<file path="config.mk">
export PLATFORM = ihp-sg13g2
export DESIGN_NAME = baccarat_match_fsm
export DESIGN_NICKNAME = d
export VERILOG_FILES = /design/src/rtl/baccarat_match_fsm.sv
export SDC_FILE = /design/constraint.sdc
export NUM_CORES = 1
export LEC_CHECK = 0
export ABC_AREA = 0
export BUFFER_PORTS_ARGS = -buffer_cell sg13g2_buf_2
export CORE_UTILIZATION = 50
export CTS_CLUSTER_SIZE = 6
export DETAILED_ROUTE_END_ITERATION = 12
export PLACE_DENSITY = 0.75
export SETUP_SLACK_MARGIN = 0.05
export SYNTH_ARGS = -nofsm -noshare
export SYNTH_HDL_FRONTEND = slang
export SYNTH_SLANG_ARGS = --single-unit
</file>
<file path="constraint.sdc">
create_clock -name slow_clock -period 1.75 [get_ports slow_clock]
set_clock_uncertainty 0.2 [all_clocks]
set_input_delay 0.175 -clock slow_clock [delete_from_list [all_inputs] [get_ports slow_clock]]
set_output_delay 0.175 -clock slow_clock [all_outputs]
set_load 0.01 [all_outputs]
</file>
<file path="src/rtl/baccarat_match_fsm.sv">
// baccarat_match_fsm: sequences card loads, third-card draws, hand results and
// match tallies for a multi-hand baccarat match.
module baccarat_match_fsm #(
    parameter int ROUNDS      = 5,
    parameter int CNT_W       = 4,
    parameter int HOLD_CYCLES = 2
) (
    input  logic             slow_clock,
    input  logic             resetb,
    input  logic             start,
    input  logic [3:0]       pscore,
    input  logic [3:0]       dscore,
    input  logic [3:0]       pcard3,
    output logic             load_pcard1,
    output logic             load_pcard2,
    output logic             load_pcard3,
    output logic             load_dcard1,
    output logic             load_dcard2,
    output logic             load_dcard3,
    output logic             clear_hand,
    output logic             player_win_light,
    output logic             dealer_win_light,
    output logic [CNT_W-1:0] player_wins,
    output logic [CNT_W-1:0] dealer_wins,
    output logic [CNT_W-1:0] ties,
    output logic [CNT_W-1:0] hand_num,
    output logic             busy,
    output logic             match_done
);
    localparam int HW = $clog2(HOLD_CYCLES + 1);

    typedef enum logic [3:0] {
        IDLE, P1, D1, P2, D2, EVAL, P3, D3DEC, D3, RESULT, HOLD, CLEAR, DONE
    } state_t;

    state_t        state;
    logic          p_flag;
    logic          d_flag;
    logic [HW-1:0] hold_cnt;
    logic          d3_draw;

    // Banker's third-card table, keyed on the banker score and the player's third card
    always_comb
        d3_draw = (dscore <= 4'd2) ||
                  (dscore == 4'd3 && pcard3 != 4'd8) ||
                  (dscore == 4'd4 && pcard3 >= 4'd2 && pcard3 <= 4'd7) ||
                  (dscore == 4'd5 && pcard3 >= 4'd4 && pcard3 <= 4'd7) ||
                  (dscore == 4'd6 && pcard3 >= 4'd6 && pcard3 <= 4'd7);

    always_ff @(posedge slow_clock or negedge resetb) begin
        if (!resetb) begin
            state       <= IDLE;
            p_flag      <= 1'b0;
            d_flag      <= 1'b0;
            hold_cnt    <= '0;
            player_wins <= '0;
            dealer_wins <= '0;
            ties        <= '0;
            hand_num    <= '0;
        end else begin
            case (state)
                IDLE, DONE: if (start) begin
                    state       <= P1;
                    p_flag      <= 1'b0;
                    d_flag      <= 1'b0;
                    player_wins <= '0;
                    dealer_wins <= '0;
                    ties        <= '0;
                    hand_num    <= '0;
                end
                P1:     state <= D1;
                D1:     state <= P2;
                P2:     state <= D2;
                D2:     state <= EVAL;
                EVAL:   state <= (pscore >= 4'd8 || dscore >= 4'd8) ? RESULT :
                                 (pscore <= 4'd5) ? P3 :
                                 (dscore <= 4'd5) ? D3 : RESULT;
                P3:     state <= D3DEC;
                D3DEC:  state <= d3_draw ? D3 : RESULT;
                D3:     state <= RESULT;
                RESULT: begin
                    p_flag      <= pscore >= dscore;
                    d_flag      <= dscore >= pscore;
                    player_wins <= player_wins + CNT_W'(pscore > dscore);
                    dealer_wins <= dealer_wins + CNT_W'(dscore > pscore);
                    ties        <= ties + CNT_W'(pscore == dscore);
                    hold_cnt    <= '0;
                    state       <= HOLD;
                end
                HOLD: begin
                    hold_cnt <= hold_cnt + 1'b1;
                    state    <= (hold_cnt == HW'(HOLD_CYCLES - 1)) ? CLEAR : HOLD;
                end
                CLEAR: begin
                    hand_num <= hand_num + 1'b1;
                    state    <= (hand_num + 1'b1 == CNT_W'(ROUNDS)) ? DONE : P1;
                end
                default: state <= IDLE;
            endcase
        end
    end

    assign load_pcard1      = state == P1;
    assign load_dcard1      = state == D1;
    assign load_pcard2      = state == P2;
    assign load_dcard2      = state == D2;
    assign load_pcard3      = state == P3;
    assign load_dcard3      = state == D3;
    assign clear_hand       = state == CLEAR;
    assign busy             = state != IDLE && state != DONE;
    assign match_done       = state == DONE;
    // Lights show the hand result while holding and the match result once done
    assign player_win_light = (state == HOLD && p_flag) || (state == DONE && player_wins >= dealer_wins);
    assign dealer_win_light = (state == HOLD && d_flag) || (state == DONE && dealer_wins >= player_wins);
endmodule

</file>
<file path="ihp-sg13g2_excerpts/config.mk">
# Some lines of ihp-sg13g2/config.mk
# A value set with ?= is a default, which the design's own settings replace.
export DONT_USE_CELLS += \
sg13g2_lgcp_1 \
sg13g2_sighold \
sg13g2_slgcp_1 \
sg13g2_dfrbp_2
export IO_PLACER_V ?= Metal2
export IO_PLACER_H ?= Metal3
export CORE_MARGIN ?= 17.5
export PLACE_DENSITY ?= 0.65
export MIN_ROUTING_LAYER    ?= Metal2
export MAX_ROUTING_LAYER    ?= Metal5
</file>
<file path="ihp-sg13g2_excerpts/tech.lef">
# Some lines of ihp-sg13g2/lef/sg13g2_tech.lef
LAYER Metal2
  TYPE ROUTING ;
  DIRECTION VERTICAL ;
  PITCH 0.48 ;
  WIDTH 0.20 ;
END Metal2
LAYER Metal3
  TYPE ROUTING ;
  DIRECTION HORIZONTAL ;
  PITCH 0.42 ;
  WIDTH 0.20 ;
END Metal3
LAYER Metal4
  TYPE ROUTING ;
  DIRECTION VERTICAL ;
  PITCH 0.48 ;
  WIDTH 0.20 ;
END Metal4
LAYER Metal5
  TYPE ROUTING ;
  DIRECTION HORIZONTAL ;
  PITCH 0.42 ;
  WIDTH 0.20 ;
END Metal5
# Some lines of ihp-sg13g2/lef/sg13g2_stdcell.lef
SITE CoreSite
  CLASS CORE ;
  SIZE 0.48 BY 3.78 ;
END CoreSite
</file>
<file path="ihp-sg13g2_excerpts/setRC.tcl">
# Some lines of ihp-sg13g2/setRC.tcl
# Resistance in kohm and capacitance in pF, per um of wire. Final timing uses extracted values instead.
set_layer_rc -layer Metal2 -resistance 2.53519E-03 -capacitance 1.69121E-04
set_layer_rc -layer Metal3 -resistance 1.54329E-03 -capacitance 1.82832E-04
set_layer_rc -layer Metal4 -resistance 6.31424E-04 -capacitance 1.66454E-04
set_layer_rc -layer Metal5 -resistance 6.84051E-04 -capacitance 8.57431E-05
set_wire_rc -signal -resistance 2.07259E-03 -capacitance 1.73072E-04
set_wire_rc -clock -resistance 2.48603E-03 -capacitance 1.44812E-04
</file>
<file path="ihp-sg13g2_excerpts/cells.lib">
/* Parts of the Liberty data used for synthesis and timing (excerpt, values as in the source).
   Cells: for some kinds of gate, the type with the most instances after synthesis. It also covers
   part of the worst setup path after synthesis. Delay tables are given for some arcs of that path.
   Where several tables fit an arc's edges, the slowest sets its delay; tables that set no delay on
   this path are left out. The other tables are samples, cut to their first index points. Other
   cells, attributes and tables are omitted. */
/* ihp-sg13g2/lib/sg13g2_stdcell_typ_1p20V_25C.lib */
library (sg13g2_stdcell_typ_1p20V_25C) {
  delay_model : table_lookup;
  capacitive_load_unit (1,pf);
  leakage_power_unit : "1pW";
  time_unit : "1ns";
  voltage_unit : "1V";
  nom_temperature : 25;
  nom_voltage : 1.2;
  operating_conditions (sg13g2_stdcell_typ_1p20V_25C) {
    process : 1;
    temperature : 25;
    voltage : 1.2;
  }
  power_lut_template (POWER_7x7ds1) {
    variable_1 : input_transition_time;
    variable_2 : total_output_net_capacitance;
  }
  lu_table_template (TIMING_DELAY_7x7ds1) {
    variable_1 : input_net_transition;
    variable_2 : total_output_net_capacitance;
  }
  power_lut_template (passive_POWER_7x1ds1) {
    variable_1 : input_transition_time;
  }
  cell (sg13g2_buf_8) {
    area : 23.5872;
    pin (X) {
      direction : "output";
      function : "A";
      timing () {
        related_pin : "A";
        timing_sense : positive_unate;
        timing_type : combinational;
        cell_fall (TIMING_DELAY_7x7ds1) {
          index_1 ("0.0186, 0.0966, 0.174, 0.3294, 0.6408, 1.263, 2.5074");
          index_2 ("0.001, 0.1872, 0.312, 0.5184, 0.864, 1.44, 2.4");
          values ( \
            "0.0630408, 0.128584, 0.164302, 0.222447, 0.319423, 0.480942, 0.749679", \
            "0.100198, 0.166951, 0.202729, 0.260967, 0.357986, 0.519298, 0.787991", \
            "0.124937, 0.193854, 0.229647, 0.287936, 0.384826, 0.546217, 0.814808", \
            "0.160674, 0.234479, 0.270332, 0.328381, 0.425315, 0.58644, 0.855168", \
            "0.209615, 0.292884, 0.329405, 0.386781, 0.483137, 0.643491, 0.912004", \
            "0.270826, 0.368124, 0.405768, 0.465241, 0.5607, 0.720198, 0.98756", \
            "0.347584, 0.465706, 0.509064, 0.569767, 0.666411, 0.82741, 1.09411" \
          );
        }
      }
    }
    pin (A) {
      direction : "input";
      capacitance : 0.00856578;
    }
  }
  cell (sg13g2_dfrbpq_1) {
    area : 48.9888;
    cell_leakage_power : 510.516;
    pin (Q) {
      direction : "output";
      function : "IQ";
    }
    pin (CLK) {
      direction : "input";
      capacitance : 0.00276968;
      internal_power () {
        rise_power (passive_POWER_7x1ds1) {
          index_1 ("0.0186, 0.0966");
          values ( \
            "0.0110468, 0.0106605" \
          );
        }
      }
    }
    pin (D) {
      direction : "input";
      capacitance : 0.00141962;
    }
    pin (RESET_B) {
      direction : "input";
      capacitance : 0.00508666;
    }
    ff (IQ,IQN) {
      clear : "RESET_B'";
      clocked_on : "CLK";
      next_state : "D";
    }
  }
  cell (sg13g2_inv_1) {
    area : 5.4432;
    cell_leakage_power : 63.0032;
    pin (Y) {
      direction : "output";
      function : "!(A)";
    }
    pin (A) {
      direction : "input";
      capacitance : 0.00286745;
    }
  }
  cell (sg13g2_mux2_1) {
    area : 18.144;
    pin (X) {
      direction : "output";
      function : "(!S*A0)+(S*A1)";
      timing () {
        related_pin : "S";
        timing_sense : negative_unate;
        timing_type : combinational;
        when : "(A0 * !A1)";
        cell_fall (TIMING_DELAY_7x7ds1) {
          index_1 ("0.0186, 0.0966, 0.174, 0.3294, 0.6408, 1.263, 2.5074");
          index_2 ("0.001, 0.0234, 0.039, 0.0648, 0.108, 0.18, 0.3");
          values ( \
            "0.138607, 0.204684, 0.240811, 0.299048, 0.395457, 0.555442, 0.821987", \
            "0.171992, 0.237997, 0.274246, 0.332492, 0.428918, 0.58914, 0.855724", \
            "0.193266, 0.259153, 0.295551, 0.353757, 0.450214, 0.610351, 0.876965", \
            "0.223782, 0.289763, 0.326061, 0.384371, 0.480781, 0.640974, 0.90745", \
            "0.268417, 0.334422, 0.370815, 0.429111, 0.525507, 0.685743, 0.952196", \
            "0.330238, 0.396961, 0.433315, 0.491585, 0.588106, 0.748273, 1.01484", \
            "0.412935, 0.481315, 0.517845, 0.576458, 0.672935, 0.833431, 1.0999" \
          );
        }
      }
    }
    pin (A0) {
      direction : "input";
      capacitance : 0.00278055;
    }
    pin (A1) {
      direction : "input";
      capacitance : 0.00288461;
    }
    pin (S) {
      direction : "input";
      capacitance : 0.00505031;
    }
  }
  cell (sg13g2_nor2_1) {
    area : 7.2576;
    cell_leakage_power : 82.9235;
    pin (Y) {
      direction : "output";
      function : "!(A+B)";
      internal_power () {
        related_pin : "B";
        rise_power (POWER_7x7ds1) {
          index_1 ("0.0186, 0.0966, 0.174");
          index_2 ("0.001, 0.0234");
          values ( \
            "0.00214703, 0.00254861", \
            "0.00206685, 0.00230515", \
            "0.00221496, 0.00228389" \
          );
        }
      }
    }
    pin (A) {
      direction : "input";
      capacitance : 0.00304068;
    }
    pin (B) {
      direction : "input";
      capacitance : 0.00291906;
    }
  }
  cell (sg13g2_o21ai_1) {
    area : 9.072;
    cell_leakage_power : 126.64;
    pin (Y) {
      direction : "output";
      function : "!((A1+A2)*B1)";
    }
    pin (A1) {
      direction : "input";
      capacitance : 0.00337155;
    }
    pin (A2) {
      direction : "input";
      capacitance : 0.0033406;
    }
    pin (B1) {
      direction : "input";
      capacitance : 0.00320963;
    }
  }
}
</file>
# The excerpt's cells in the synthesized netlist
synth_cells_by_type:
  columns: ["cell_type", "n", "area_um2"]
  rows:
  - ["nor2_1", 27, 196.0]
  - ["dfrbpq_1", 24, 1175.7]
  - ["inv_1", 21, 114.3]
  - ["o21ai_1", 19, 172.4]
  - ["mux2_1", 10, 181.4]
  - ["buf_8", 2, 47.2]
  - ["types not in the excerpt (24)", 101, 1025.1]
  - ["total", 204, 2912.0]

# Slew, load and delay along the worst setup path after synthesis
# Ideal clock, no wire load.
synth_launch:
  kind: "reg-to-reg"
  launch_clock_arrival_ns: 0.0000
synth_arcs:
  columns: ["cell_type", "pins", "edges", "input_slew_ns", "fanout", "load_cap_pF", "cell_delay_ns"]
  rows:
  - ["dfrbpq_1", "CLK->Q", "rise->fall", 0.0000, 1, 0.0084, 0.1635]
  - ["buf_8", "A->X", "fall->fall", 0.0358, 10, 0.0288, 0.0810]
  - ["nand2b_2", "A_N->Y", "fall->fall", 0.0269, 8, 0.0236, 0.1396]
  - ["nor2_1", "A->Y", "fall->rise", 0.0917, 6, 0.0181, 0.1695]
  - ["nand4_1", "B->Y", "rise->fall", 0.1690, 1, 0.0028, 0.1301]
  - ["a21oi_1", "B1->Y", "fall->rise", 0.0873, 1, 0.0051, 0.0939]
  - ["mux2_1", "S->X", "rise->fall", 0.0792, 1, 0.0014, 0.1658]
synth_path_end:
  t_arrival_ns: 0.9435
  required_time_ns: 1.4282
  slack_ns: 0.4847

==> metrics.md <==
| Metric | Value |
|---|---|
| Via count of the first global-routing pass | `1486` |
| Power density over the cells | `634 nW/um2` |
| Wire length of the first global-routing pass | `8690 um` |
| Fmax achieved | `637 MHz` |
| Well tap count | `0` |
| Clock tree from TritonCTS | `done` |
| Sequential cell area fraction in the yosys report | `0.404` |
| Post-synthesis cell area | `2910 um2` |
| Initial Utilization | `0.535` |
| Count of filler cells inserted in the layout | `311` |
| Outcome | `completed` |
| H-tree lvl count | `2` |
| Total number of vias | `1446` |
| Final setup fails | `0` |
| Sequential cell area | `1180 um2` |
| Final slew viol count | `0` |
| Final wirelength | `5500 um` |
| CP Data Required Time | `1.37 ns` |
| Data arrival at the endpoint of the critical path | `1.19 ns` |
| Yosys cell types | `30` |
| Worst voltage drop across the vdd grid | `8.14 mV` |
| Register-to-register setup slack | `0.33 ns` |
| Post-layout min period | `1.57 ns` |
| Initial antenna violation count | `0` |
| RR Endpoint | `ties[3]` |
| Length of the first detailed-routing pass in iterations | `4` |
| Master cell of the clock root buffer | `sg13g2_buf_4` |
| Count of buffers from port buffering | `41` |
| CTS Buf Count | `5` |
| Average via count per standard cell | `5.67` |
| Type of the worst min-delay path | `input pin to async pin` |
| Nets in the synthesized netlist | `219` |
| Number of violations reported at the end of detailed-routing iteration 0 | `93` |
| Diodes inserted | `0` |
| Area Overhead vs Synth | `15.8%` |
| Area of the multi-input gates | `1540 um2` |
| Routed wire per std cell | `21.6 um` |
| Die height | `111 um` |
| Top-level port count | `42` |
| Overall die area | `12400 um2` |
| Worst slew pin tran | `0.394 ns` |
| Crit path launch type | `register` |
| Grt ovf | `0` |
| Std-Cell Rows | `19` |
| Post-Synthesis Cells | `204` |
| Cell area reported after detailed placement | `3280 um2` |
| Portion of the clock cycle consumed by the worst path in the final layout | `0.897` |
| Layout net count | `272` |
| YS warnings | `1` |
| Leak pwr | `144 nW` |
| RSZ-0062 raised after global routing | `false` |
| Worst flop-to-flop path startpoint | `state[1]` |
| Maximum net fanout on the critical path | `7` |
| Number of gates resized after CTS | `0` |
| Count of final hold-check violations | `0` |
| Clock-pin slew of the registers on the worst-case setup and hold paths | `0.04 ns` |
| Clock Path Buffers | `2` |
| Largest net degree at the start of global routing | `9` |
| Number of max-fanout violations in the final report | `0` |
| Overall routing resource usage | `0.0626` |
| Last weighted congestion value of the routability-driven placer | `0.493` |
| Crit Path Class | `register to output pin` |
| Core region area | `5450 um2` |
| Insertion delay to the later sink of the worst-skew pair | `0.19 ns` |
| Detailed-route DRC error count | `0` |
| Cell type with the largest total area after synthesis | `sg13g2_dfrbpq_1` |
| Setup_tns | `0 ns` |
| Share of cells above drive strength 1 | `0.216` |
| Final standard cell utilization of the core | `0.619` |
| Floorplan die width | `111 um` |
| Mean Syn Cell Area | `14.3 um2` |
| Area share of the leading cell type in the synthesized netlist | `0.404` |
| CTS sink cnt | `24` |
| Number of nets with antenna violations after detailed routing | `0` |
| Max-cap viol count | `0` |
| Design Area, Final | `3370 um2` |
| Kind of end point of the critical path | `output pin` |
| Number of cells on the worst reg-to-reg path | `5` |
| Main area contributors after synthesis | `sg13g2_dfrbpq_1 (40%), sg13g2_nor2_1 (6.7%), sg13g2_mux2_1 (6.2%), sg13g2_o21ai_1 (5.9%), sg13g2_a21oi_1 (5.0%)` |
| Max-slew headroom at the worst pin | `0.843` |
| FF+latch count, synth | `24` |
| Detailed placement HPWL | `4450 um` |
## critical path, stage by stage (launching register included)
cell             delay, ns
sg13g2_dfrbpq_1       0.25
sg13g2_inv_1          0.11
sg13g2_nor4_1         0.36
sg13g2_a21o_1         0.20
sg13g2_buf_2          0.09
## final cells by class
| cell class | count | area share |
|---|---|---|
| multi-input combinational | 153 | 0.457 |
| timing repair buffer | 52 | 0.139 |
| inverter | 21 | 0.0339 |
| sequential | 24 | 0.349 |
| clock buffer | 5 | 0.0215 |
## layer usage
metal | global-route usage | vias up | routed length, um
Metal1 | - | 823 | -
Metal2 | 0.159 | 613 | 3130
Metal3 | 0.0982 | 10 | 2310
Metal4 | 0.000389 | 0 | 49
Metal5 | 0 | - | 0
## power by group
group | internal (mW) | total, mW | switching [mW]
combinational | 0.343 | 0.771 | 0.428
clock | 0.105 | 0.216 | 0.110
sequential | 1.02 | 1.15 | 0.134
## sequential cells by signal, indices dropped and copies added, names as in the netlist
| register | cells |
|---|---|
| d_flag | 1 |
| ties | 4 |
| state | 4 |
| hand_num | 4 |
| player_wins | 4 |
| p_flag | 1 |
| hold_cnt | 2 |
| dealer_wins | 4 |
## worst max-delay path by stage
stage / start / slack (ns) / cells after the start / endpoint
floorplan: state[2] / 0.48 / 6 / dealer_wins[3]
global placement: state[1] / 0.37 / 6 / dealer_wins[1]
detailed placement: dscore[2] / 0.36 / 6 / dealer_wins[0]
CTS: state[3] / 0.14 / 4 / dealer_win_light
global route: state[3] / 0.06 / 5 / player_win_light
finish: state[3] / 0.18 / 4 / dealer_win_light
## layout by cell type (no fill, tap or decap), types with 3 or more instances in the layout
master,netlist,layout
sg13g2_a21o_1,4,4
sg13g2_a21oi_1,16,16
sg13g2_a221oi_1,3,3
sg13g2_buf_1,1,9
sg13g2_buf_2,3,41
sg13g2_buf_4,0,6
sg13g2_dfrbpq_1,24,24
sg13g2_inv_1,21,21
sg13g2_mux2_1,10,10
sg13g2_nand2_1,9,9
sg13g2_nand2b_1,11,11
sg13g2_nand3_1,12,12
sg13g2_nand4_1,6,6
sg13g2_nor2_1,27,27
sg13g2_nor2b_1,6,6
sg13g2_nor3_1,6,6
sg13g2_nor4_1,3,3
sg13g2_o21ai_1,19,19
sg13g2_xor2_1,4,4
## synth_stat cells
| cell | number |
|---|---|
| sg13g2_buf_2 | 3 |
| sg13g2_or2_2 | 1 |
| sg13g2_or4_1 | 2 |
| sg13g2_dfrbpq_1 | 24 |
| sg13g2_mux2_2 | 1 |
| sg13g2_nand4_1 | 6 |
| sg13g2_a21oi_1 | 16 |
| sg13g2_nor4_1 | 3 |
| sg13g2_o21ai_1 | 19 |
| sg13g2_xnor2_1 | 1 |
| sg13g2_nand3_1 | 12 |
| sg13g2_nand2b_2 | 2 |
| sg13g2_or2_1 | 2 |
| sg13g2_nor2_1 | 27 |
| sg13g2_and2_1 | 2 |
| sg13g2_mux2_1 | 10 |
| sg13g2_a22oi_1 | 2 |
| sg13g2_nand2_1 | 9 |
| sg13g2_a21o_1 | 4 |
| sg13g2_buf_8 | 2 |
| sg13g2_nor2_2 | 2 |
| sg13g2_xor2_1 | 4 |
| sg13g2_nor3_1 | 6 |
| sg13g2_inv_1 | 21 |
| sg13g2_nand2b_1 | 11 |
| sg13g2_buf_1 | 1 |
| sg13g2_nor2b_1 | 6 |
| sg13g2_a221oi_1 | 3 |
| sg13g2_a21oi_2 | 1 |
| sg13g2_or3_2 | 1 |
## logic make-up after synthesis
family	after synthesis	synth area share
xor+xnor	5	0.0249
buf+inv	27	0.0673
compound gates	45	0.154
simple gates	92	0.281
flops	24	0.404
mux	11	0.0692
## per-stage QoR
step / worst slack (ns) / std cells / hold WS [ns] / power, mW
2_1_floorplan: 0.485 / 204 / 0.0720 / 1.68
3_3_place_gp: 0.370 / 249 / 0.0915 / 1.92
3_5_place_dp: 0.356 / 249 / 0.0921 / 1.93
4_1_cts: 0.145 / 255 / 0.0230 / 2.15
5_1_grt: 0.0644 / 255 / 0.0316 / 2.28
6_report: 0.181 / 255 / 0.0244 / 2.14
## what timing repair did
action | in CTS | in global routing
hold endpoints to repair | 1 | 0
setup buffers | 0 | 0
hold buffers | 1 | 0
(Power assumes the default switching activity.)
